File: config.mk
export PLATFORM = ihp-sg13g2
export DESIGN_NAME = dct_mac_sequencer
export DESIGN_NICKNAME = d
export VERILOG_FILES = /design/src/rtl/dct_pkg.sv /design/src/rtl/dct_ctl_delay.sv /design/src/rtl/dct_mac_sequencer.sv
export SDC_FILE = /design/constraint.sdc
export NUM_CORES = 1
export LEC_CHECK = 0
export ABC_AREA = 1
export BUFFER_PORTS_ARGS = -buffer_cell sg13g2_buf_2
export CAP_MARGIN = 20
export CORE_UTILIZATION = 30
export CTS_CLUSTER_DIAMETER = 100
export DETAILED_ROUTE_END_ITERATION = 8
export HOLD_SLACK_MARGIN = 0.1
export PLACE_DENSITY = 0.49
export SYNTH_ARGS = -nofsm -noshare
export SYNTH_HDL_FRONTEND = slang
export SYNTH_SLANG_ARGS = --single-unit
File: constraint.sdc
create_clock -name i_clk -period 0.8 [get_ports i_clk]
set_input_delay 0.16 -clock i_clk [delete_from_list [all_inputs] [get_ports i_clk]]
set_output_delay 0.16 -clock i_clk [all_outputs]
set_load 0.05 [all_outputs]
File: src/rtl/dct_pkg.sv
// -----------------------------------------------------------------------------
// dct_pkg
// Shared types and defaults for the DCT multiply-accumulate sequencer.
//   TAPS_DEFAULT      points per dot product
//   MULT_LAT_DEFAULT  cycles from multiplier operands to mult_res at the accumulator
//   coef_idx_t        tap index at the default TAPS
//   dct_row_t         coefficient row selector
//   seq_state_t       sequencer FSM states
//   mac_ctl_t         control word carried down the multiplier-latency delay line
// -----------------------------------------------------------------------------
package dct_pkg;

    localparam int TAPS_DEFAULT     = 8;
    localparam int MULT_LAT_DEFAULT = 2;
    localparam int CW_DEFAULT       = $clog2(TAPS_DEFAULT);

    typedef logic [CW_DEFAULT-1:0] coef_idx_t;
    typedef logic [2:0]            dct_row_t;

    typedef enum logic {
        SEQ_IDLE = 1'b0,
        SEQ_ACC  = 1'b1
    } seq_state_t;

    // en: multiplier operands valid; first/last: tap 0 / tap TAPS-1 of a product;
    // row: coefficient row the product belongs to.
    typedef struct packed {
        logic     en;
        logic     first;
        logic     last;
        dct_row_t row;
    } mac_ctl_t;

endpackage

File: src/rtl/dct_ctl_delay.sv
// -----------------------------------------------------------------------------
// dct_ctl_delay
// DEPTH-stage shift register of mac_ctl_t. Re-times the multiplier-side control
// word so it arrives at the accumulator together with mult_res.
// Ports:
//   i_clk  clock, rising edge
//   i_rst  synchronous clear of every stage, active-high (overrides i_ena)
//   i_ena  clock enable; 0 holds every stage
//   i_ctl  control word entering the multiplier stage
//   o_ctl  control word DEPTH cycles later
// -----------------------------------------------------------------------------
module dct_ctl_delay
    import dct_pkg::*;
#(
    parameter int DEPTH = MULT_LAT_DEFAULT
) (
    input  logic     i_clk,
    input  logic     i_rst,
    input  logic     i_ena,
    input  mac_ctl_t i_ctl,
    output mac_ctl_t o_ctl
);

    mac_ctl_t r_pipe [DEPTH];

    always_ff @(posedge i_clk) begin
        if (i_rst) begin
            for (int i = 0; i < DEPTH; i++) begin
                r_pipe[i] <= '0;
            end
        end else if (i_ena) begin
            r_pipe[0] <= i_ctl;
            for (int i = 1; i < DEPTH; i++) begin
                r_pipe[i] <= r_pipe[i-1];
            end
        end
    end

    assign o_ctl = r_pipe[DEPTH-1];

endmodule

File: src/rtl/dct_mac_sequencer.sv
// -----------------------------------------------------------------------------
// dct_mac_sequencer
// Sequences one DCT multiply-accumulate unit through a TAPS-point dot product:
// steps the tap index, raises the multiplier-stage enable, and produces a
// MULT_LAT-delayed copy of that control for the accumulator plus a result flag.
// Back-to-back products run without a bubble.
// Parameters:
//   TAPS      points per dot product (power of 2, >= 2)
//   MULT_LAT  multiplier latency to the accumulator input (>= 1)
// Ports:
//   i_clk        clock, rising edge
//   i_rst        synchronous reset, active-high (overrides i_ena)
//   i_ena        global clock enable; 0 freezes all state
//   i_start      dot-product request, taken when i_start & o_ready & i_ena
//   i_row_sel    coefficient row of the request, latched when taken
//   o_ready      a request can be taken this cycle
//   o_coef_row   latched row to the coefficient ROM
//   o_coef_idx   tap index to the sample mux and coefficient ROM
//   o_mac_en     multiplier operands valid
//   o_acc_clr    accumulator loads mult_res instead of adding (first tap)
//   o_acc_en     accumulator updates this cycle
//   o_res_valid  accumulator holds a complete sum (one result per pulse)
//   o_res_row    row of the sum flagged by o_res_valid
// -----------------------------------------------------------------------------
module dct_mac_sequencer
    import dct_pkg::*;
#(
    parameter  int TAPS     = TAPS_DEFAULT,
    parameter  int MULT_LAT = MULT_LAT_DEFAULT,
    localparam int CW       = $clog2(TAPS)
) (
    input  logic          i_clk,
    input  logic          i_rst,
    input  logic          i_ena,
    input  logic          i_start,
    input  dct_row_t      i_row_sel,
    output logic          o_ready,
    output dct_row_t      o_coef_row,
    output logic [CW-1:0] o_coef_idx,
    output logic          o_mac_en,
    output logic          o_acc_clr,
    output logic          o_acc_en,
    output logic          o_res_valid,
    output dct_row_t      o_res_row
);

    localparam logic [CW-1:0] LAST_IDX = CW'(TAPS - 1);

    seq_state_t    r_state;
    seq_state_t    w_state_nxt;
    logic [CW-1:0] r_idx;
    dct_row_t      r_coef_row;
    logic          r_res_valid;
    dct_row_t      r_res_row;

    logic          w_last_tap;
    logic          w_ready;
    logic          w_mac_en;
    logic          w_accept;
    mac_ctl_t      w_ctl_in;
    mac_ctl_t      w_ctl_dly;

    assign w_last_tap = (r_idx == LAST_IDX);
    // ena is folded in so a request seen during a stall is simply dropped.
    assign w_accept   = i_start & w_ready & i_ena;

    // ---- FSM: state register ----
    always_ff @(posedge i_clk) begin
        if (i_rst) begin
            r_state <= SEQ_IDLE;
        end else if (i_ena) begin
            r_state <= w_state_nxt;
        end
    end

    // ---- FSM: next state ----
    always_comb begin
        w_state_nxt = r_state;
        case (r_state)
            SEQ_IDLE: begin
                if (w_accept) begin
                    w_state_nxt = SEQ_ACC;
                end
            end
            SEQ_ACC: begin
                // A request taken on the last tap keeps the FSM in ACC.
                if (w_last_tap && !w_accept) begin
                    w_state_nxt = SEQ_IDLE;
                end
            end
            default: w_state_nxt = SEQ_IDLE;
        endcase
    end

    // ---- FSM: outputs ----
    always_comb begin
        w_ready  = 1'b0;
        w_mac_en = 1'b0;
        case (r_state)
            SEQ_IDLE: begin
                w_ready = 1'b1;
            end
            SEQ_ACC: begin
                w_mac_en = 1'b1;
                w_ready  = w_last_tap;
            end
            default: begin
                w_ready  = 1'b0;
                w_mac_en = 1'b0;
            end
        endcase
    end

    // Tap index: runs only in ACC. Leaving the last tap always returns to 0,
    // whether the FSM goes back to IDLE or starts the next product directly.
    always_ff @(posedge i_clk) begin
        if (i_rst) begin
            r_idx <= '0;
        end else if (i_ena && r_state == SEQ_ACC) begin
            r_idx <= w_last_tap ? '0 : r_idx + 1'b1;
        end
    end

    // Row latch: held until the next accepted request.
    always_ff @(posedge i_clk) begin
        if (i_rst) begin
            r_coef_row <= '0;
        end else if (w_accept) begin
            r_coef_row <= i_row_sel;
        end
    end

    // ---- multiplier stage -> accumulator stage (MULT_LAT cycles) ----
    assign w_ctl_in.en    = w_mac_en;
    assign w_ctl_in.first = w_mac_en & (r_idx == '0);
    assign w_ctl_in.last  = w_mac_en & w_last_tap;
    assign w_ctl_in.row   = r_coef_row;

    dct_ctl_delay #(
        .DEPTH (MULT_LAT)
    ) u_ctl_delay (
        .i_clk (i_clk),
        .i_rst (i_rst),
        .i_ena (i_ena),
        .i_ctl (w_ctl_in),
        .o_ctl (w_ctl_dly)
    );

    // ---- accumulator stage -> result flag ----
    // The sum is complete one cycle after the last tap is added, which is the
    // same cycle a back-to-back product's first tap reloads the accumulator.
    always_ff @(posedge i_clk) begin
        if (i_rst) begin
            r_res_valid <= 1'b0;
            r_res_row   <= '0;
        end else if (i_ena) begin
            r_res_valid <= w_ctl_dly.last;
            if (w_ctl_dly.last) begin
                r_res_row <= w_ctl_dly.row;
            end
        end
    end

    assign o_ready     = w_ready;
    assign o_coef_row  = r_coef_row;
    assign o_coef_idx  = r_idx;
    assign o_mac_en    = w_mac_en;
    assign o_acc_clr   = w_ctl_dly.first;
    assign o_acc_en    = w_ctl_dly.en;
    assign o_res_valid = r_res_valid;
    assign o_res_row   = r_res_row;

endmodule
# Yosys cells after proc, flatten, opt, wreduce, memory -nomap -nowiden
# Memories as Yosys holds them, arrays and structs flattened.
# Index checks and enable logic that the tools add are counted.
dict set report word_totals {
  reg_bits 11
  out_inout_bits 14
  n_memories 1
  ramBits 12
}
dict set report classes {
  n_reduce_logical 5
  addsub 1
  bitwise_logic 7
  n_eq_ne 1
  muxes 13
}
# memory depth word_bits rd rd_clocked_by_memory_dff wr line
set mem_list {}
lappend mem_list {u_ctl_delay.r_pipe 2 6 2 0 2 dct_ctl_delay.sv:24} ;# mac_ctl_t r_pipe [DEPTH];
# cell n
set ops {}
lappend ops {{$mux 6} 2}
lappend ops {{$mux 1} 8}
lappend ops {{$and 1x1->1} 4}
lappend ops {{$pmux 1 s2} 2}
lappend ops {{$add 3x1->3 const B} 1}
lappend ops {{$eq 3x3->1 const B} 1}
lappend ops {{$logic_not 3->1} 1}
lappend ops {{$mux 3} 1}
lappend ops {{$logic_and 1x1->1} 2}
lappend ops {{$or 1x1->1} 2}
lappend ops {{$reduce_and 2->1} 1}
lappend ops {{$logic_not 1->1} 1}
lappend ops {{$not 1->1} 1}

# Longest topological paths before layout
# Gate-level depths: netlist of run 1.
dict set report depth {
  word_depth 8
  ltp_mapped 5
}

# Modules after synthesis
# Synthesis of run 1 repeated with hierarchy kept, for this count alone.
dict set report hier_totals {
  hier_cells 127
  hier_area_um2 2046.6
}
# module area_per_inst_um2 n_inst cells_each
set by_module_without_submodules {}
lappend by_module_without_submodules {dct_ctl_delay 1068.7 1 60}
lappend by_module_without_submodules {dct_mac_sequencer 978.0 1 67}

# Worst setup path after synthesis of run 1
# No wires, ideal clock.
dict set report synth_path {
  path_kind {reg2reg}
  start {reg r_idx[1] (netlist: o_coef_idx[1])}
  end {reg r_coef_row[0] (netlist: o_coef_row[0])}
  slack_ns -0.233
  path_stages_with_launch 6
  synth_period_minus_slack_ns 1.033
  n_path_buf 0
  setup_time_ns 0.119
  arrival_ns 0.914
  path_cell_list {dfrbpq_1 -> nand3_1 -> nand2_2 -> nand2_2 -> nand2_1 -> nor2b_2}
}
dict set report synth_between {
  elab_chain_cells 4
}
# element line
set synth_lines {}
lappend synth_lines {{start: declaration} dct_mac_sequencer.sv:51} ;# logic [CW-1:0] r_idx;
lappend synth_lines {{start signal: assignment} dct_mac_sequencer.sv:120} ;# r_idx <= w_last_tap ? '0 : r_idx + 1'b1;
lappend synth_lines {{$eq 3x3->1} dct_mac_sequencer.sv:63} ;# assign w_last_tap = (r_idx == LAST_IDX);
lappend synth_lines {{$pmux 1 s2} dct_mac_sequencer.sv:99} ;# case (r_state)
lappend synth_lines {{named net o_ready} dct_mac_sequencer.sv:37} ;# output logic o_ready,
lappend synth_lines {{$and 1x1->1 (2 in a row)} dct_mac_sequencer.sv:65} ;# assign w_accept = i_start & w_ready & i_ena;
lappend synth_lines {{end signal: assignment} dct_mac_sequencer.sv:129} ;# r_coef_row <= i_row_sel;
lappend synth_lines {{end: declaration} dct_mac_sequencer.sv:52} ;# dct_row_t r_coef_row;
# The timed path passes the listed nets, and every way through them passes these cells.
# A chain may end at the register's enable or synchronous reset.

# Worst setup path after layout of run 1
dict set report layout_path {
  start {reg r_idx[2] (netlist: o_coef_idx[2])}
  end {out o_ready}
}
dict set report layout_between {
  elab_chain_cells 2
}
# element line
set layout_lines {}
lappend layout_lines {{$eq 3x3->1} dct_mac_sequencer.sv:63}
lappend layout_lines {{$pmux 1 s2} dct_mac_sequencer.sv:99}
lappend layout_lines {{end: declaration} dct_mac_sequencer.sv:37}
# Every way passes these cells.

==> impl_metrics.tcl, run 1 <==
set metrics [dict create \
    cts_sinks 23 \
    metal3_length_um 1374 \
    grt_overflow 0 \
    wl_metal2_um 1490 \
    finalClockSkew_ps 4.858 \
    syn_inst 113 \
    endpoint_kind "primary output" \
    syn_area_um2 1838 \
    cp-start-kind "register" \
    drv_fanout 0 \
    synthDistinctLibCells 15 \
    wl_metal4_um 8 \
    setup_violations 1 \
    syn2layout_area_growth_pct 29.52 \
    layout-drive-gt1-share 0.2281 \
    min_path_cells 2 \
    insertion_delay_ps 190 \
    antenna_found_initial 0 \
    path_cells "nand3_1 -> nand2_2 -> buf_8" \
    synthFlopType "dfrbpq_1" \
    period_share 1.011 \
    diodes 0 \
    wl_um 2874 \
    first_pass_iters 4 \
    cts-root-buf "buf_4" \
    path_class "reg2out" \
    power.leakage_nw 225.3 \
    first_global_vias 842 \
    yosysTopAreaCell "dfrbpq_1" \
    reg2regPathDepth 6 \
    tritoncts.num_buffers 5 \
    die_area_um2 12830 \
    start_util 0.3127 \
    crit_slowest_cell "dfrbpq_2" \
    required_ps 640 \
    avgSynthCellArea_um2 16.27 \
    finalHoldWorstSlack_ps 132.2 \
    finalWeightedCongestion 0.4878 \
    yosysWarningCount 1 \
    arrival_ps 650 \
    synth_commonest_cells "dfrbpq_1, inv_1, nand2_1" \
    clk_pin_slew_ps 50 \
    cts_tree "built" \
    power_density_nw_per_um2 957.2 \
    vias 766 \
    status "finished, violations left" \
    synth_area_leaders "dfrbpq_1, nand2_1, o21ai_1, inv_1, a21oi_1" \
    cts_buffer_depth 2 \
    final_nets 177 \
    post-route-worst-setup-slack_ps -9.163 \
    place_hpwl_um 2281 \
    post-synth-top-area-fraction 0.6130 \
    io_buffers 20 \
    cap_viol_max_count 0 \
    hold_viol 0 \
    drc 0 \
    slew_headroom 0.9315 \
    period_minus_slack_ps 809.2 \
    die_w_um 113.3 \
    die_height_um 113.3 \
    vias_per_cell 4.480 \
    worstPathMaxFanout 2 \
    num_rows 20 \
    grt_use_total 0.03523 \
    violations "negative setup slack" \
    yosysMostFrequentCell "dfrbpq_1" \
    grt_pass1_wl_um 4795 \
    h-tree-depth 2 \
    hold_path_class "in2reg" \
    slew_viol_final 0 \
    cts_hold_buffers 0 \
    vdd_drop_max_uv 9382 \
    synth_seq_cells 23 \
    fmax_mhz 1236 \
    ant_nets 0 \
    tap_cells 0 \
    grt_setup_unrepaired "true" \
    core_um2 5879 \
    post-route-util 0.4049 \
    seq_area_frac_synth 0.6130 \
    wl_per_cell_um 16.81 \
    tightest_slew_ps 171.7 \
    io_pins 21 \
    grt_max_degree 8 \
    drt_iter0_drc 42 \
    setup_tns_ps -9.163 \
    max_stage_delay_ps 190 \
]
worst max-delay path: cells and delay by family (launching register included):
family	cells	cell delay, ps
simple gates	2	170
buf+inv	1	90
flops	1	190
final timing paths:
check / from / to / slack [ps]
setup / recovery: o_coef_idx[2] / o_ready / -9
hold / removal: i_rst / r_state / 130
setup reg to reg: o_coef_idx[2] / o_coef_row[1] / 10
hold reg to reg: o_res_row[2] / o_res_row[2] / 290
cell families after synthesis:
kind of cell,synth area share
AO/OA/AOI/OAI,0.1254
buffers and inverters,0.08687
flip-flops,0.6130
other,0.003949
AND/OR/NAND/NOR,0.1708
per-layer routing:
layer | GRT usage | vias to the layer above | share of wire
Metal1 | - | 459 | -
Metal2 | 0.08516 | 305 | 0.52
Metal3 | 0.05876 | 2 | 0.48
Metal4 | 0 | 0 | 0.0028
Metal5 | 0 | - | 0
where the power goes:
| part | switching, W | internal (W) |
|---|---|---|
| Combinational | 0.000105 | 0.0000614 |
| Clock | 0.000250 | 0.000262 |
| Sequential | 0.0000100 | 0.00159 |
area by class of cell:
| type | instances | area (µm²) |
|---|---|---|
| Timing Repair Buffer | 32 | 312.1 |
| Fill cell | 387 | 3498 |
| Clock inverter | 1 | 5.443 |
| Sequential cell | 23 | 1134 |
| Clock buffer | 7 | 87.09 |
| Inverter | 23 | 130.6 |
| Multi-Input combinational cell | 62 | 544.3 |
| Tie cell | 23 | 166.9 |
placed cells by master, fill, tap and decap left out:
cell type / instances
o21ai_1: 16
nand2b_1: 1
buf_2: 18
nand2_2: 3
nor2b_2: 4
dfrbpq_1: 19
buf_1: 12
dfrbpq_2: 4
nand2_1: 22
buf_4: 7
tiehi: 23
inv_4: 1
a21oi_1: 8
inv_1: 23
nor2_1: 2
buf_8: 2
nand3_1: 4
a21o_1: 1
nand4_1: 1
per-stage QoR:
step                instances  setup WS, ps  cell area, µm²  total power, W
floorplan                 135        -125.2            2005        0.001729
global placement          159         48.42            2217        0.001776
detailed placement        159         37.58            2217        0.001778
CTS                       171        -23.25            2359        0.002300
global route              171        -76.60            2380        0.002371
finish                    171        -9.163            2380        0.002279
what timing repair did:
| item | 4_1_cts | 5_1_grt |
|---|---|---|
| endpoints found under the setup margin | 1 | 7 |
| resized for setup | 3 | 4 |
| setup buffers | 4 | 0 |
| pin swaps | 1 | 0 |
registers in the layout, indices dropped and copies added, names as in the netlist:
signal,count
o_res_row,3
o_coef_idx,3
r_state,1
u_ctl_delay.r_pipe,12
o_coef_row,3
o_res_valid,1
Note: power is estimated with default switching activity, not from simulation.
==> run 2: changes to the inputs <==
--- a/config.mk
+++ b/config.mk
@@ -5,14 +5,13 @@
 export SDC_FILE = /design/constraint.sdc
 export NUM_CORES = 1
 export LEC_CHECK = 0
-export ABC_AREA = 1
 export BUFFER_PORTS_ARGS = -buffer_cell sg13g2_buf_2
 export CAP_MARGIN = 20
 export CORE_UTILIZATION = 30
 export CTS_CLUSTER_DIAMETER = 100
 export DETAILED_ROUTE_END_ITERATION = 8
 export HOLD_SLACK_MARGIN = 0.1
-export PLACE_DENSITY = 0.49
+export PLACE_DENSITY = 0.48
 export SYNTH_ARGS = -nofsm -noshare
 export SYNTH_HDL_FRONTEND = slang
 export SYNTH_SLANG_ARGS = --single-unit
==> impl_metrics.tcl, run 2 <==
set metrics [dict create \
    die_area_um2 13550 \
    synth_commonest_cells "nand2_1, dfrbpq_1, a21oi_1" \
    drc 0 \
    hold_path_class "in2reg" \
    required_ps 640 \
    diodes 0 \
    crit_slowest_cell "dfrbpq_2" \
    die_w_um 116.4 \
    place_area_um2 2341 \
    comb_power_share 0.074 \
    yosysTopAreaCell "dfrbpq_1" \
    p_int_w 0.001911 \
    synth_seq_cells 23 \
    drt_iter0_drc 52 \
    synthDistinctLibCells 18 \
    arrival_ps 670 \
    final_nets 179 \
    period_minus_slack_ps 830.2 \
    grt_max_degree 9 \
    path_cells "nand3_1 -> nand2_2 -> buf_8" \
    wl_metal2_um 1872 \
    worstPathMaxFanout 2 \
    yosysMostFrequentCell "nand2_1" \
    syn_area_um2 1989 \
    yosysWarningCount 1 \
    largest_reg_flops 12 \
    p_sw_w 0.0003790 \
    layout_common_cells "nand2_1, tiehi, buf_2" \
    wl_metal4_um 14 \
    fmax_mhz 1205 \
    core_um2 6439 \
    syn2layout_area_growth_pct 28.28 \
    setup_violations 1 \
    grt_pass1_wl_um 5378 \
    power_density_nw_per_um2 897.8 \
    vdd_drop_max_uv 5940 \
    fillers 432 \
    cp-start-kind "register" \
    post-synth-top-area-fraction 0.5666 \
    cts_sinks 23 \
    slew_viol_final 0 \
    synth_area_leaders "dfrbpq_1, nand2_1, a21oi_1, nand4_1, nand3_1" \
    layout_commonest_cell "nand2_1" \
    cts_hold_buffers 0 \
    cts_buffer_depth 2 \
    cap_viol_max_count 0 \
    syn_inst 116 \
    insertion_delay_ps 190 \
    cts_tree "built" \
    top_register "u_ctl_delay.r_pipe" \
    period_share 1.038 \
    endpoint_kind "primary output" \
    grt_setup_unrepaired "true" \
    tightest_slew_ps 126.7 \
    die_height_um 116.4 \
    num_rows 21 \
    io_pins 21 \
    place_hpwl_um 2479 \
    finalClockSkew_ps 5.578 \
    max_stage_delay_ps 200 \
    pwr-share-seq 0.699 \
    slew_headroom 0.9495 \
    drv_fanout 0 \
    post-route-worst-setup-slack_ps -30.21 \
    tritoncts.num_buffers 5 \
    finalHoldWorstSlack_ps 184.9 \
    clkPwrFrac 0.227 \
    wl_um 3323 \
    vias_per_cell 5.306 \
    violations "negative setup slack" \
    synthFlopType "dfrbpq_1" \
    io_buffers 20 \
    path_class "reg2out" \
    status "finished, violations left" \
    h-tree-depth 2 \
    finalWeightedCongestion 0.4844 \
    vias 918 \
    start_util 0.3088 \
    clk_pin_slew_ps 50 \
    power.leakage_nw 249.1 \
    tap_cells 0 \
    layout-drive-gt1-share 0.2428 \
    hold_viol 0 \
    first_global_vias 930 \
    cts-root-buf "buf_4" \
    stdcell_area_um2 2551 \
    wl_per_cell_um 19.21 \
    grt_overflow 0 \
    metal3_length_um 1436 \
    grt_use_total 0.03607 \
    first_pass_iters 4 \
    avgSynthCellArea_um2 17.14 \
    antenna_found_initial 0 \
    ant_nets 0 \
    seq_area_frac_synth 0.5666 \
    switching_share 0.1655 \
]
[run 2: changes by cell type in the layout (fill, tap and decap cells not counted), sizes merged, moves of 6 or more]
cell | before | now
a21oi | 8 | 17
buf | 39 | 45
inv | 24 | 4
nand4 | 1 | 13
o21ai | 16 | 1
[run 2: timing repair]
item	CTS	global route
resized for setup	9	7
setup endpoints to repair	1	8
pin swaps	1	3
setup buffers	3	1
[run 2: worst paths after layout]
kind                               end                     start  cells past startpoint  slack, ps
max reg2reg              o_coef_row[0]             o_coef_idx[2]                      5          0
min reg2reg  u_ctl_delay.r_pipe[0][10]  u_ctl_delay.r_pipe[0][4]                      2        300
min                      o_coef_row[2]              i_row_sel[2]                      3        180
max                            o_ready             o_coef_idx[2]                      3        -30
[run 2: through the flow]
step	power [W]	setup WS, ps	TNS, ps	cells	utilization
final	0.002290	-30.21	-30.21	173	0.3962
after global routing	0.002388	-60.70	-155.2	173	0.3962
after CTS	0.002320	-18.43	-28.86	172	0.3883
after detailed placement	0.001776	27.62	0	162	0.3635
after global placement	0.001775	38.10	0	162	0.3635
after floorplan	0.001735	-13.08	-42.51	138	-
[run 2: power groups by stage]
stage | Clock (W) | Combinational (W) | Sequential, W
global placement | 0 | 0.000150 | 0.00162
CTS | 0.000554 | 0.000166 | 0.00160
floorplan | 0 | 0.000103 | 0.00163
global route | 0.000602 | 0.000185 | 0.00160
finish | 0.000520 | 0.000169 | 0.00160
detailed placement | 0 | 0.000150 | 0.00163
[run 2: routing by layer]
metal | global-route usage | share of wire | vias to the layer above
Metal4 | 0 | 0.0042 | 0
Metal1 | - | - | 502
Metal5 | 0 | 0 | -
Metal2 | 0.09260 | 0.56 | 410
Metal3 | 0.05644 | 0.43 | 6
[run 2: critical path, delay by kind of cell, from the launching register on]
family	cells	cell delay, ps
flip-flops	1	200
AND/OR/NAND/NOR	2	190
buffers and inverters	1	90
[run 2: layout make-up]
type | count | area [µm²] | share of cell area
flip-flops and latches | 23 | 1134 | 0.4445
multi-input cells | 78 | 707.6 | 0.2774
repair buffers | 38 | 433.6 | 0.1700
tie cells | 23 | 166.9 | 0.06543
clock buffers | 7 | 87.09 | 0.03414
inverters | 3 | 16.33 | 0.006401
clock inverters | 1 | 5.443 | 0.002134
[run 2: cells by family (layout without fill, tap and decap cells)]
family,count (synthesis),count (layout),share of synthesized area
buffers and inverters,14,49,0.07573
AO/OA/AOI/OAI,18,18,0.08212
flip-flops,23,23,0.5666
AND/OR/NAND/NOR,57,57,0.2500
other,1,23,0.003650
XOR/XNOR,3,3,0.02190
==> run 3: changes to the inputs <==
--- a/config.mk
+++ b/config.mk
@@ -6,12 +6,11 @@
 export NUM_CORES = 1
 export LEC_CHECK = 0
 export BUFFER_PORTS_ARGS = -buffer_cell sg13g2_buf_2
-export CAP_MARGIN = 20
 export CORE_UTILIZATION = 30
 export CTS_CLUSTER_DIAMETER = 100
 export DETAILED_ROUTE_END_ITERATION = 8
-export HOLD_SLACK_MARGIN = 0.1
-export PLACE_DENSITY = 0.48
+export HOLD_SLACK_MARGIN = 0.02
+export PLACE_DENSITY = 0.47
 export SYNTH_ARGS = -nofsm -noshare
 export SYNTH_HDL_FRONTEND = slang
 export SYNTH_SLANG_ARGS = --single-unit
==> constraint.sdc (replaced) <==
create_clock -name i_clk -period 0.9 [get_ports i_clk]
set_input_delay 0.18 -clock i_clk [delete_from_list [all_inputs] [get_ports i_clk]]
set_output_delay 0.18 -clock i_clk [all_outputs]
set_load 0.05 [all_outputs]
==> impl_metrics.tcl, run 3 (synthesis results as in run 2) <==
set metrics [dict create \
    cts_tree "built" \
    layout_commonest_cell "nand2_1" \
    wl_per_cell_um 20.06 \
    layout-drive-gt1-share 0.2105 \
    die_area_um2 13550 \
    tritoncts.num_buffers 5 \
    setup_violations 0 \
    hold_viol 0 \
    grt_use_total 0.03682 \
    clk_pin_slew_ps 50 \
    first_global_vias 925 \
    cts_buffer_depth 2 \
    power_w 0.002027 \
    comb_power_share 0.070 \
    core_um2 6439 \
    endpoint_kind "primary output" \
    clkPwrFrac 0.228 \
    p_int_w 0.001691 \
    drt_iter0_drc 30 \
    switching_share 0.1659 \
    post-place-cells 158 \
    vias 889 \
    slew_viol_final 0 \
    period_minus_slack_ps 872.6 \
    largest_reg_flops 12 \
    crit_slowest_cell "dfrbpq_2" \
    grt_max_degree 9 \
    worstPathMaxFanout 6 \
    power.leakage_nw 252.0 \
    finalHoldWorstSlack_ps 145.6 \
    layout_common_cells "nand2_1, tiehi, buf_2" \
    post-route-worst-setup-slack_ps 27.41 \
    stdcell_area_um2 2448 \
    arrival_ps 690 \
    required_ps 720 \
    power_density_nw_per_um2 828.3 \
    drv_fanout 0 \
    insertion_delay_ps 190 \
    path_cells "nand3_1 -> nand2_2 -> buf_8" \
    pwr-share-seq 0.702 \
    vias_per_cell 5.199 \
    fillers 442 \
    first_pass_iters 4 \
    finalClockSkew_ps 4.661 \
    instances_no_fill 171 \
    diodes 0 \
    cts_sinks 23 \
    cts-root-buf "buf_4" \
    cap_viol_max_count 0 \
    tightest_slew_ps 158.5 \
    num_rows 21 \
    grt_pass1_wl_um 5436 \
    reg2reg_to "o_coef_row[1]" \
    place_area_um2 2290 \
    tap_cells 0 \
    syn2layout_area_growth_pct 23.08 \
    grt_setup_unrepaired "true" \
    h-tree-depth 2 \
    ant_nets 0 \
    status "finished, final reports clean" \
    io_buffers 20 \
    cp-start-kind "register" \
    cp_num_cells 3 \
    slew_headroom 0.9368 \
    period_share 0.9695 \
    reg2regPathDepth 4 \
    drc 0 \
    worstReg2RegStart "o_coef_idx[0]" \
    path_class "reg2out" \
    place_ws_ps 28.46 \
    ff2ff_setup_slack_ps 90 \
    max_stage_delay_ps 220 \
    die_w_um 116.4 \
    cp-endpoint "o_ready" \
    top_register "u_ctl_delay.r_pipe" \
    p_sw_w 0.0003363 \
    fmax_mhz 1146 \
    worstHoldStart "i_rst" \
    io_pins 21 \
    wl_um 3430 \
    cp_top_family "flip-flops" \
    vdd_drop_max_uv 7764 \
    place_hpwl_um 2566 \
    finalWeightedCongestion 0.4868 \
    final_nets 177 \
    path_buf_inv 1 \
    antenna_found_initial 0 \
    critPathLaunch "o_coef_idx[0]" \
    grt_overflow 0 \
    die_height_um 116.4 \
    start_util 0.3088 \
    hold_path_class "in2reg" \
]
## run 3: cell count changes in the layout (fill, tap and decap cells not counted), sizes merged
| cell | before | now |
|---|---|---|
| buf | 45 | 43 |
## run 3: timing repair
action / CTS / global route
setup buffers: 0 / 5
pin swaps: 1 / 2
hold endpoints to repair: 0 / 0
setup endpoints to repair: 2 / 2
hold buffers: 0 / 0
gates resized for setup: 4 / 1
## run 3: worst reg2reg max path: stages (launching register included)
cell	delay, ps
dfrbpq_2	220
nand3_1	140
buf_1	140
nand4_1	70
nand4_1	120
## run 3: power groups by stage
stage	clock [W]	combinational (W)	sequential [W]
2_1_floorplan	0	0.0000915	0.00145
3_3_place_gp	0	0.000124	0.00144
3_5_place_dp	0	0.000126	0.00144
4_1_cts	0.000488	0.000132	0.00142
5_1_grt	0.000525	0.000157	0.00142
6_report	0.000462	0.000142	0.00142
## run 3: final cells by class
type	instances	area, µm²	share of cell area
inverters	3	16.33	0.006672
multi-input cells	78	707.6	0.2891
flip-flops and latches	23	1134	0.4633
clock inverters	1	5.443	0.002224
repair buffers	36	330.2	0.1349
tie cells	23	166.9	0.06820
clock buffers	7	87.09	0.03558
## run 3: per-stage QoR
step,util,TNS (ps)
floorplan,-,0
global placement,0.3556,0
detailed placement,0.3556,0
CTS,0.3733,0
global route,0.3801,-29.44
finish,0.3801,0
## run 3: how the worst min path moves through the flow
stage | endpoint | slack, ps | depth (start not counted)
global route | r_state | 150 | 2
global placement | u_ctl_delay.r_pipe[0][7] | 280 | 2
finish | r_state | 150 | 2
CTS | r_state | 130 | 2
detailed placement | u_ctl_delay.r_pipe[0][9] | 280 | 2
floorplan | u_ctl_delay.r_pipe[0][4] | 270 | 2
## run 3: per-layer routing
layer   vias up  track usage  wire [µm]
Metal5        -            0          0
Metal4        0            0         49
Metal3       14      0.05904       1458
Metal2      374      0.09260       1921
Metal1      501            -          -
